===== config.mk =====
export PLATFORM = ihp-sg13g2
export DESIGN_NAME = stopwatch_ctrl
export DESIGN_NICKNAME = d
export VERILOG_FILES = /design/src/rtl/stopwatch_pkg.sv /design/src/rtl/btn_debounce.sv /design/src/rtl/stopwatch_ctrl.sv
export SDC_FILE = /design/constraint.sdc
export NUM_CORES = 1
export LEC_CHECK = 0
export BUFFER_PORTS_ARGS = -buffer_cell sg13g2_buf_2
export CORE_ASPECT_RATIO = 0.7
export CORE_MARGIN = 20
export CORE_UTILIZATION = 60
export CTS_BUF_LIST = sg13g2_buf_2
export DETAILED_ROUTE_END_ITERATION = 8
export GPL_TIMING_DRIVEN = 0
export PLACE_DENSITY = 0.82
export RECOVER_POWER = 25
export SLEW_MARGIN = 20
export SYNTH_ARGS = -nofsm -noshare
export SYNTH_HDL_FRONTEND = slang
export SYNTH_HIERARCHICAL = 1
export SYNTH_SLANG_ARGS = --single-unit

===== constraint.sdc =====
create_clock -name clk -period 2.3 [get_ports clk]
set_input_delay 0.23 -clock clk [delete_from_list [all_inputs] [get_ports clk]]
set_output_delay 0.23 -clock clk [all_outputs]
set_load 0.01 [all_outputs]

===== src/rtl/stopwatch_pkg.sv =====
// stopwatch_pkg: state encodings, blink masks and debounce default shared by the stopwatch control blocks
package stopwatch_pkg;
  typedef enum logic [1:0] {
    ST_RUN   = 2'd0,
    ST_PAUSE = 2'd1,
    ST_ADJ   = 2'd2
  } state_t;
  localparam logic [1:0] BLINK_NONE = 2'b00;
  localparam logic [1:0] BLINK_MIN  = 2'b10;
  localparam logic [1:0] BLINK_SEC  = 2'b01;
  localparam int DEB_CNT_DEF = 50000;
endpackage


===== src/rtl/btn_debounce.sv =====
// btn_debounce: 2-FF synchronizer, stability counter, debounced level and one-cycle press pulse
module btn_debounce #(
  parameter int DEB_CNT = 50000,
  parameter int DEB_W   = 16
) (
  input  logic clk,
  input  logic rst,
  input  logic i_raw,
  output logic o_press
);
  logic [1:0]       r_sync;
  logic [DEB_W-1:0] r_cnt;
  logic             r_lvl;
  logic             r_press;
  // level flips once the synced value has disagreed for DEB_CNT+1 samples; rising flip emits the press
  always_ff @(posedge clk) begin
    if (!rst) begin
      r_sync  <= 2'b00;
      r_cnt   <= '0;
      r_lvl   <= 1'b0;
      r_press <= 1'b0;
    end else begin
      r_sync  <= {r_sync[0], i_raw};
      r_press <= 1'b0;
      if (r_sync[1] == r_lvl) r_cnt <= '0;
      else if (r_cnt == DEB_W'(DEB_CNT)) begin
        r_lvl   <= ~r_lvl;
        r_cnt   <= '0;
        r_press <= ~r_lvl;
      end else r_cnt <= r_cnt + 1'b1;
    end
  end
  assign o_press = r_press;
endmodule


===== src/rtl/stopwatch_ctrl.sv =====
// stopwatch_ctrl: RUN/PAUSE/ADJ sequencer issuing count, adjust and clear strobes plus the blink mask.
// Optional macro STOPWATCH_BLINK_EN enables the ADJ-mode field blink phase.
module stopwatch_ctrl
  import stopwatch_pkg::*;
#(
  parameter int DEB_CNT = DEB_CNT_DEF,
  parameter int DEB_W   = 16
) (
  input  logic       clk,
  input  logic       rst,
  input  logic       tick_1hz,
  input  logic       tick_2hz,
  input  logic       but_pause,
  input  logic       but_clear,
  input  logic       sw_adj,
  input  logic       sw_sel,
  output logic       cnt_inc,
  output logic       adj_min,
  output logic       adj_sec,
  output logic       cnt_clr,
  output logic [1:0] blink_mask,
  output logic [1:0] state_o
);
  logic       w_pause_press, w_clear_press, w_adj, w_sel, w_stay_adj;
  logic       w_inc, w_amin, w_asec, w_clr;
  logic [1:0] r_adj_s, r_sel_s;
  logic       r_ret_run, r_rdy;
  logic       r_inc, r_amin, r_asec, r_clr;
  state_t     r_state, w_next;

  btn_debounce #(.DEB_CNT(DEB_CNT), .DEB_W(DEB_W)) u_pause (
    .clk(clk), .rst(rst), .i_raw(but_pause), .o_press(w_pause_press)
  );
  btn_debounce #(.DEB_CNT(DEB_CNT), .DEB_W(DEB_W)) u_clear (
    .clk(clk), .rst(rst), .i_raw(but_clear), .o_press(w_clear_press)
  );

  assign w_adj = r_adj_s[1];
  assign w_sel = r_sel_s[1];

  // switch synchronizers
  always_ff @(posedge clk) begin
    if (!rst) begin
      r_adj_s <= 2'b00;
      r_sel_s <= 2'b00;
    end else begin
      r_adj_s <= {r_adj_s[0], sw_adj};
      r_sel_s <= {r_sel_s[0], sw_sel};
    end
  end

  // state register; ret_run remembers where ADJ was entered from, r_rdy masks the first edge after reset
  always_ff @(posedge clk) begin
    if (!rst) begin
      r_state   <= ST_RUN;
      r_ret_run <= 1'b1;
      r_rdy     <= 1'b0;
    end else begin
      r_state <= w_next;
      r_rdy   <= 1'b1;
      if (w_next == ST_ADJ && r_state != ST_ADJ) r_ret_run <= (r_state == ST_RUN);
    end
  end

  // next state: ADJ overrides a coincident pause press, which is then dropped
  always_comb begin
    w_next = ST_RUN;
    case (r_state)
      ST_RUN:   w_next = w_adj ? ST_ADJ : (w_pause_press ? ST_PAUSE : ST_RUN);
      ST_PAUSE: w_next = w_adj ? ST_ADJ : (w_pause_press ? ST_RUN : ST_PAUSE);
      ST_ADJ:   w_next = w_adj ? ST_ADJ : (r_ret_run ? ST_RUN : ST_PAUSE);
      default:  w_next = ST_RUN;
    endcase
  end

  // strobe decode: clear wins, and count/adjust only fire when not crossing into or out of ADJ
  always_comb begin
    w_stay_adj = (r_state == ST_ADJ) && (w_next == ST_ADJ);
    w_clr      = r_rdy & w_clear_press;
    w_inc      = r_rdy & ~w_clear_press & tick_1hz & (r_state == ST_RUN) & (w_next != ST_ADJ);
    w_amin     = r_rdy & ~w_clear_press & tick_2hz & w_stay_adj & ~w_sel;
    w_asec     = r_rdy & ~w_clear_press & tick_2hz & w_stay_adj & w_sel;
  end

  // registered strobes
  always_ff @(posedge clk) begin
    if (!rst) begin
      r_inc  <= 1'b0;
      r_amin <= 1'b0;
      r_asec <= 1'b0;
      r_clr  <= 1'b0;
    end else begin
      r_inc  <= w_inc;
      r_amin <= w_amin;
      r_asec <= w_asec;
      r_clr  <= w_clr;
    end
  end

  assign cnt_inc = r_inc;
  assign adj_min = r_amin;
  assign adj_sec = r_asec;
  assign cnt_clr = r_clr;
  assign state_o = r_state;

`ifdef STOPWATCH_BLINK_EN
  logic r_phase;
  // blink phase held clear outside ADJ so the selected field shows first after entry
  always_ff @(posedge clk) begin
    if (!rst || r_state != ST_ADJ) r_phase <= 1'b0;
    else if (tick_2hz) r_phase <= ~r_phase;
  end
  assign blink_mask = (r_state == ST_ADJ && r_phase) ? (w_sel ? BLINK_SEC : BLINK_MIN) : BLINK_NONE;
`else
  assign blink_mask = BLINK_NONE;
`endif
endmodule


==> impl_metrics.json, run 1 <==
{
  "antenna_cells": 0,
  "placed_cell_area_sq_um": 4990,
  "die_x_microns": 143,
  "arrival_ps": 1610,
  "hold_viol_final": 0,
  "setup_slack_ps": 838,
  "setup_violations": 0,
  "ioPinCount": 16,
  "finalPower_mw": 1.52,
  "synth_area_leaders": "dfrbpq_1, nor2_1, xnor2_1, xor2_1, nand2_1",
  "drcViolationCount": 0,
  "worst_slew_pin_slew_ps": 312,
  "fp.dieH_microns": 112,
  "clockBufferDepth": 2,
  "synth_top_area_share_pct": 57.0,
  "antenna_found_initial": 0,
  "fin_nets": 326,
  "cts_setup_buffers": 0,
  "whs_path_depth": 2,
  "drv_fanout": 0,
  "post-route-period-util_pct": 63.5,
  "grt_pass1_wl_mm": 10.4,
  "rsz0062_at_grt": "no",
  "syn-cell-area_sq_um": 4470,
  "start_kind": "flop",
  "fmax_mhz": 684,
  "hold_class": "in2reg",
  "dp.cells": 307,
  "die_area_sq_um": 16100,
  "initial_core_util_pct": 64.0,
  "via_count": 1676,
  "power_density_nw_per_um2": 299,
  "final_cells": 320,
  "synth.distinct_cells": 30,
  "cts_resized": 0,
  "gp_routability_congestion": 0.465,
  "ys_seq_area_share_pct": 57.0,
  "skew_ps": 6.23,
  "maxCapViolCount": 0,
  "vias_per_cell": 5.24,
  "syn_to_final_growth_pct": 13.9,
  "drtPass1Iterations": 4,
  "cts_buffers": 9,
  "status": "completed",
  "ant_nets": 0,
  "clkSinkCount": 52,
  "p_leak_nw": 137,
  "hpwl_mm": 4.48,
  "fin_area_sq_um": 5090,
  "overflow": 0,
  "ir_worst_vdd_v": 0.00344,
  "grt_start_max_net_pins": 9,
  "utilization_pct": 72.8,
  "rows": 18,
  "slew_viol_final": 0,
  "min_period_ps": 1460,
  "clk_latency_ps": 260,
  "drt-initial-drc-count": 52,
  "crit_required_ps": 2450,
  "grt_pass1_vias": 1838,
  "core-area_sq_um": 6990,
  "hold_slack_ps": 109,
  "synth_largest_area_cell": "dfrbpq_1",
  "cp-end-kind": "flop",
  "regToRegSetupSlack_ps": 840,
  "place_ws_ps": 891,
  "place.port_buffers": 13,
  "grt_usage_pct": 5.79,
  "crit_fanout": 8,
  "wirelength_mm": 5.93,
  "ctsRootBufferMaster": "buf_2",
  "syn_area_per_cell_sq_um": 18.7,
  "relSlewSlack_pct": 87.5,
  "clk_pin_slew_ps": 70,
  "finalSetupTns_ps": 0,
  "cts_tree": "done",
  "num_tap_cells": 0,
  "htreeDepth": 3,
  "synth_seq_cells": 52,
  "critPathKind": "reg2reg",
  "synth_cells": 239,
  "worstRegToRegCells": 7,
  "wl_per_cell_microns": 18.5,
  "drive_gt1_share_pct": 11.3,
  "cts_hold_buf": 0,
  "yosys_warnings": 5
}
where the power goes:
part           switching [mW]  total (mW)  internal, mW
clock                   0.181       0.264        0.0830
combinational          0.0228      0.0363        0.0135
sequential            0.00432        1.22          1.22
sequential cells by signal, summed over array words and instances, names as in the netlist, 2 cells and up:
signal	flops
r_adj_s	2
r_sel_s	2
state_o	2
u_clear/r_cnt	16
u_pause/r_sync	2
u_clear/r_sync	2
u_pause/r_cnt	16
final timing paths:
path | start | to
setup / recovery | u_pause/r_cnt[0]$_SDFF_PP0_ | u_pause/r_cnt[12]$_SDFF_PP0_
hold / removal | but_pause | u_pause/r_sync[0]$_SDFF_PN0_
setup reg to reg | u_pause/r_cnt[0]$_SDFF_PP0_ | u_pause/r_cnt[12]$_SDFF_PP0_
hold reg to reg | r_sel_s[1]$_SDFF_PN0_ | adj_min$_SDFF_PN0_
layer usage:
metal | vias up | global-route usage (%) | wire length, microns
Metal3 | 29 | 9.93 | 2880
Metal5 | - | 0 | 0
Metal4 | 0 | 0.0292 | 116
Metal1 | 951 | - | -
Metal2 | 696 | 13.6 | 2930
cells by family after synthesis:
family	count (synthesis)	synth area share, %
AO/OA/AOI/OAI	12	2.44
XOR/XNOR	30	9.74
buffers and inverters	14	3.08
flip-flops	52	57.0
other	4	0.649
AND/OR/NAND/NOR	127	27.1
critical path: stages, from the launching register on:
cell,delay [ps]
dfrbpq_1,270
nor4_2,190
nand4_1,250
o21ai_1,170
buf_4,160
buf_8,80
buf_1,160
nor2_1,70
cell usage in the layout, fill, tap and decap left out:
master	count
tiehi	52
nand3_1	11
nand2_2	1
buf_8	2
nand2_1	15
and3_1	3
and4_2	2
a21oi_1	5
nor3_1	3
buf_1	9
nor2b_1	3
xnor2_1	16
xor2_1	14
and2_1	9
nand2b_1	5
nor4_1	9
or3_1	2
and4_1	2
nand4_1	10
buf_2	22
tielo	2
o21ai_1	7
nor2_1	39
buf_4	2
inv_1	10
or4_2	2
or2_1	2
nor4_2	3
or3_2	2
dfrbpq_1	52
nand3b_1	4
area by class of cell:
cell class | count | area [sq um]
buffer | 8 | 105
clock buffer | 9 | 81.6
clock inverter | 4 | 21.8
fill | 313 | 1900
inverter | 6 | 32.7
multi-input combinational | 169 | 1760
sequential | 52 | 2550
tie | 54 | 392
timing repair buffer | 18 | 154
cells in the mapped netlist:
library cell / number
nor2b_1: 3
nand2_1: 15
or2_1: 2
and4_1: 2
inv_1: 6
or3_1: 2
buf_1: 4
nor3_1: 3
buf_4: 2
and3_1: 3
nor4_2: 3
xnor2_1: 16
xor2_1: 14
tiehi: 3
nand2b_1: 5
nand3_1: 11
nand4_1: 10
nor4_1: 9
a21oi_1: 5
or4_2: 2
nor2_1: 39
nand2_2: 1
nand3b_1: 4
and2_1: 9
o21ai_1: 7
tielo: 1
and4_2: 2
buf_8: 2
dfrbpq_1: 52
or3_2: 2
(Power assumes the default switching activity.)
==> run 2, diff against run 1 <==
Clock period 2.3 ns to 1.4 ns, I/O delays scaled along.
==> impl_metrics.json, run 2 (synthesized netlist as in run 1, its figures left out) <==
{
  "status": "completed",
  "final_cells": 327,
  "drive_gt1_share_pct": 12.2,
  "hold_start": "tick_2hz",
  "cp_slowest_cell": "dfrbpq_1",
  "maxCapViolCount": 0,
  "grt_pass1_wl_mm": 10.4,
  "wl_per_cell_microns": 18.5,
  "wl_metal4_microns": 97,
  "gp_routability_congestion": 0.465,
  "min_period_ps": 1260,
  "rr_startpoint": "u_pause/r_cnt[10]$_SDFF_PP0_",
  "hold_slack_ps": 114,
  "place_ws_ps": -9.27,
  "via_count": 1713,
  "wl_metal3_mm": 2.96,
  "setup_slack_ps": 137,
  "p_switching_uw": 341,
  "critPathKind": "reg2reg",
  "antenna_cells": 0,
  "worst_slew_pin_slew_ps": 313,
  "die_area_sq_um": 16100,
  "fin_nets": 333,
  "ant_nets": 0,
  "sequentialPowerShare_pct": 80.0,
  "final_cell_mix": "tiehi, dfrbpq_1, nor2_1",
  "drcViolationCount": 0,
  "rows": 18,
  "ctsRootBufferMaster": "buf_2",
  "antenna_found_initial": 0,
  "crit_fanout": 8,
  "min_to": "adj_min$_SDFF_PN0_",
  "grt_pass1_vias": 1844,
  "hpwl_mm": 4.48,
  "core-area_sq_um": 6990,
  "crit_required_ps": 1550,
  "cts_buffers": 9,
  "hold_class": "in2reg",
  "htreeDepth": 3,
  "rsz0062_at_grt": "no",
  "clockBufferDepth": 2,
  "drv_fanout": 0,
  "crit_chain": "nor4_2 -> nand4_1 -> o21ai_1 -> buf_4 -> buf_8 -> buf_2 -> nor2_1",
  "p_leak_nw": 131,
  "fmax_mhz": 792,
  "ioPinCount": 16,
  "vias_per_cell": 5.24,
  "drt-initial-drc-count": 65,
  "relSlewSlack_pct": 87.5,
  "drtPass1Iterations": 4,
  "crit_buf_inv": 3,
  "crit_family": "simple AND/OR/NAND/NOR gates",
  "grt_usage_pct": 5.79,
  "power_density_nw_per_um2": 483,
  "whs_path_depth": 4,
  "clockPowerShare_pct": 17.2,
  "clk_latency_ps": 260,
  "cts_tree": "done",
  "num_tap_cells": 0,
  "skew_ps": 6.22,
  "die_x_microns": 143,
  "r2r-end": "u_pause/r_cnt[12]$_SDFF_PP0_",
  "clk_pin_slew_ps": 70,
  "slew_viol_final": 0,
  "arrival_ps": 1410,
  "reg.largest.list": "u_clear/r_cnt (16), u_pause/r_cnt (16)",
  "p_sw_share_pct": 13.6,
  "setup_violations": 0,
  "p_comb_share_pct": 2.7,
  "internal_power_mw": 2.17,
  "worstRegToRegCells": 7,
  "initial_core_util_pct": 64.0,
  "place.port_buffers": 13,
  "syn_to_final_growth_pct": 16.2,
  "wirelength_mm": 6.05,
  "fp.dieH_microns": 112,
  "dp.cells": 307,
  "regToRegSetupSlack_ps": 140,
  "utilization_pct": 74.3,
  "clkSinkCount": 52,
  "ir_worst_vdd_v": 0.00573,
  "overflow": 0,
  "cp_slowest_stage_delay_ps": 230,
  "hold_viol_final": 0,
  "cp-end-kind": "flop",
  "post-route-period-util_pct": 90.2,
  "drt-metal2-wl_mm": 2.99,
  "layout_commonest_cell": "tiehi",
  "grt_start_max_net_pins": 9,
  "start_kind": "flop"
}
[run 2: cell count changes in the layout (fill, tap and decap cells not counted), sizes merged]
cell / previous run / this run
dlygate4sd3: 0 / 5
buf: 35 / 37
[run 2: power groups by stage]
| stage | registers, mW | logic (mW) | clock network, mW |
|---|---|---|---|
| global placement | 2.05 | 0.0524 | 0 |
| floorplan | 2.05 | 0.0374 | 0 |
| CTS | 2.00 | 0.0590 | 0.453 |
| detailed placement | 2.05 | 0.0569 | 0 |
| finish | 2.01 | 0.0685 | 0.432 |
| global route | 2.00 | 0.0789 | 0.502 |
[run 2: worst min-delay path: stages]
cell and delay [ps]:
buf_2 60, nand3_1 50, nor4_2 40, nor2b_1 60
[run 2: worst max path at each step]
stage                                       startpoint                            to  slack [ps]  cells after the start
final                     u_pause/r_cnt[10]$_SDFF_PP0_  u_pause/r_cnt[12]$_SDFF_PP0_         140                      7
after CTS                  u_clear/r_cnt[0]$_SDFF_PP0_   u_clear/r_cnt[8]$_SDFF_PP0_          20                      7
after global placement     u_clear/r_cnt[0]$_SDFF_PP0_  u_clear/r_cnt[13]$_SDFF_PP0_         250                      6
after floorplan            u_clear/r_cnt[0]$_SDFF_PP0_  u_clear/r_cnt[12]$_SDFF_PP0_         380                      6
after detailed placement   u_pause/r_cnt[0]$_SDFF_PP0_   u_pause/r_cnt[5]$_SDFF_PP0_          -9                      7
after global routing       u_pause/r_cnt[0]$_SDFF_PP0_  u_pause/r_cnt[13]$_SDFF_PP0_           7                      7
[run 2: cell type report]
type | count | area, sq um
Sequential cell | 52 | 2550
Fill cell | 315 | 1790
Multi-Input combinational cell | 169 | 1760
Tie cell | 54 | 392
Timing Repair Buffer | 25 | 252
Buffer | 8 | 105
Clock buffer | 9 | 81.6
Inverter | 6 | 32.7
Clock inverter | 4 | 21.8
[run 2: through the flow]
stage / cell area, sq um / TNS [ps] / power, mW
after floorplan: 4830 / 0 / 2.09
after global placement: 4950 / 0 / 2.10
after detailed placement: 4990 / -30.0 / 2.11
after CTS: 5110 / 0 / 2.52
after global routing: 5190 / 0 / 2.58
final: 5190 / 0 / 2.51
[run 2: layer usage]
layer	part of all wire [%]	track usage (%)	up-vias
Metal5	0	0	-
Metal4	1.6	0.0292	0
Metal3	49	9.93	21
Metal2	49	13.6	727
Metal1	-	-	965
[run 2: repair_timing]
item	4_1_cts	5_1_grt
setup buffers	1	1
hold buffers	1	4
endpoints found under the hold margin	1	4
setup endpoints to repair	8	16
gates resized for setup	0	5
pin swaps	1	4
==> run 3, diff against run 2 <==
Settings changed: CAP_MARGIN from default to 20, CORE_ASPECT_RATIO 0.7 to 1.2.
==> impl_metrics.json, run 3 (synthesized netlist as in run 1, its figures left out) <==
{
  "final_cells": 326,
  "grt_start_max_net_pins": 9,
  "vias_per_cell": 5.46,
  "antenna_cells": 0,
  "final_cell_mix": "tiehi, dfrbpq_1, nor2_1",
  "drcViolationCount": 0,
  "crit_required_ps": 1550,
  "worst_slew_pin_slew_ps": 330,
  "post-route-period-util_pct": 93.9,
  "drive_gt1_share_pct": 11.7,
  "drt-initial-drc-count": 92,
  "place_ws_ps": -57.3,
  "dp.cells": 307,
  "finalSetupTns_ps": 0,
  "ir_worst_vdd_v": 0.00658,
  "layout_commonest_cell": "tiehi",
  "crit_fanout": 8,
  "cts_tree": "done",
  "fp.dieH_microns": 135,
  "crit_chain": "nor4_2 -> nand4_1 -> o21ai_1 -> buf_4 -> buf_8 -> buf_1 -> nor2_1",
  "start_kind": "flop",
  "r2r-end": "u_clear/r_cnt[6]$_SDFF_PP0_",
  "cp-end-kind": "flop",
  "wl_per_cell_microns": 18.5,
  "critPathKind": "reg2reg",
  "drv_fanout": 0,
  "syn_to_final_growth_pct": 15.7,
  "maxCapViolCount": 0,
  "drtPass1Iterations": 4,
  "clk_pin_slew_ps": 80,
  "grt_pass1_wl_mm": 9.98,
  "reg.largest.list": "u_clear/r_cnt (16), u_pause/r_cnt (16)",
  "gp_routability_congestion": 0.483,
  "via_count": 1779,
  "ctsRootBufferMaster": "buf_2",
  "ant_nets": 0,
  "rr_startpoint": "u_clear/r_cnt[0]$_SDFF_PP0_",
  "status": "completed",
  "whs_path_depth": 3,
  "setup_slack_ps": 85.3,
  "hold_class": "in2reg",
  "die_x_microns": 119,
  "relSlewSlack_pct": 86.8,
  "ioPinCount": 16,
  "place.port_buffers": 13,
  "fin_area_sq_um": 5170,
  "grt_usage_pct": 5.62,
  "wirelength_mm": 6.04,
  "grt_pass1_vias": 1733,
  "hold_slack_ps": 34.4,
  "overflow": 0,
  "p_leak_nw": 141,
  "clkSinkCount": 52,
  "num_tap_cells": 0,
  "min_period_ps": 1310,
  "hpwl_mm": 4.46,
  "htreeDepth": 3,
  "cp_slowest_cell": "dfrbpq_2",
  "utilization_pct": 72.9,
  "regToRegSetupSlack_ps": 90,
  "hold_start": "tick_1hz",
  "core-area_sq_um": 7100,
  "placed_cell_area_sq_um": 4990,
  "skew_ps": 11.7,
  "cts_buffers": 9,
  "rows": 24,
  "fmax_mhz": 761,
  "clockBufferDepth": 2,
  "fin_nets": 332,
  "die_area_sq_um": 16000,
  "min_to": "cnt_inc$_SDFF_PN0_",
  "initial_core_util_pct": 63.0,
  "cp_slowest_stage_delay_ps": 250,
  "worstRegToRegCells": 7,
  "power_density_nw_per_um2": 484,
  "clk_latency_ps": 260,
  "arrival_ps": 1460,
  "antenna_found_initial": 0,
  "hold_viol_final": 0,
  "setup_violations": 0,
  "finalPower_mw": 2.51,
  "slew_viol_final": 0
}
[run 3: changes by cell type in the layout (fill, tap and decap cells not counted)]
| cell | before | now |
|---|---|---|
| buf_1 | 10 | 12 |
| buf_2 | 23 | 21 |
| dlygate4sd3_1 | 5 | 4 |
[run 3: how the worst max path moves through the flow]
stage / slack, ps / endpoint / startpoint
finish: 90 / u_clear/r_cnt[6]$_SDFF_PP0_ / u_clear/r_cnt[0]$_SDFF_PP0_
detailed placement: -60 / u_clear/r_cnt[0]$_SDFF_PP0_ / rst
global placement: 240 / u_pause/r_cnt[12]$_SDFF_PP0_ / u_pause/r_cnt[0]$_SDFF_PP0_
floorplan: 380 / u_clear/r_cnt[12]$_SDFF_PP0_ / u_clear/r_cnt[0]$_SDFF_PP0_
global route: -10 / u_clear/r_cnt[6]$_SDFF_PP0_ / u_clear/r_cnt[0]$_SDFF_PP0_
CTS: 7 / u_pause/r_cnt[13]$_SDFF_PP0_ / u_pause/r_cnt[0]$_SDFF_PP0_
[run 3: what timing repair did]
item | 4_1_cts | 5_1_grt
hold buffers | 0 | 4
endpoints found under the hold margin | 0 | 4
setup buffers | 0 | 2
gates resized for setup | 0 | 4
endpoints found under the setup margin | 0 | 16
[run 3: area by class of cell]
| class | instances | area (sq um) |
|---|---|---|
| sequential | 52 | 2550 |
| fill | 317 | 1920 |
| multi-input combinational | 169 | 1760 |
| tie | 54 | 392 |
| timing repair buffer | 24 | 232 |
| buffer | 8 | 105 |
| clock buffer | 9 | 81.6 |
| inverter | 6 | 32.7 |
| clock inverter | 4 | 21.8 |
[run 3: per-layer routing]
| metal | vias up | routed length (microns) | GRT usage (%) | share of wire (%) |
|---|---|---|---|---|
| Metal1 | 963 | - | - | - |
| Metal2 | 773 | 3380 | 15.6 | 56 |
| Metal3 | 43 | 2480 | 7.93 | 41 |
| Metal4 | 0 | 181 | 0 | 3.0 |
| Metal5 | - | 0 | 0 | 0 |
[run 3: where the power goes]
group	internal, mW	switching (mW)
Clock	0.136	0.296
Combinational	0.0282	0.0380
Sequential	2.00	0.00749
Total	2.17	0.341
[run 3: worst max-delay path, delay by kind of cell, from the launching register on]
| family | cells | cell delay, ps |
|---|---|---|
| simple gates | 3 | 430 |
| buf+inv | 3 | 390 |
| flops | 1 | 250 |
| compound gates | 1 | 140 |
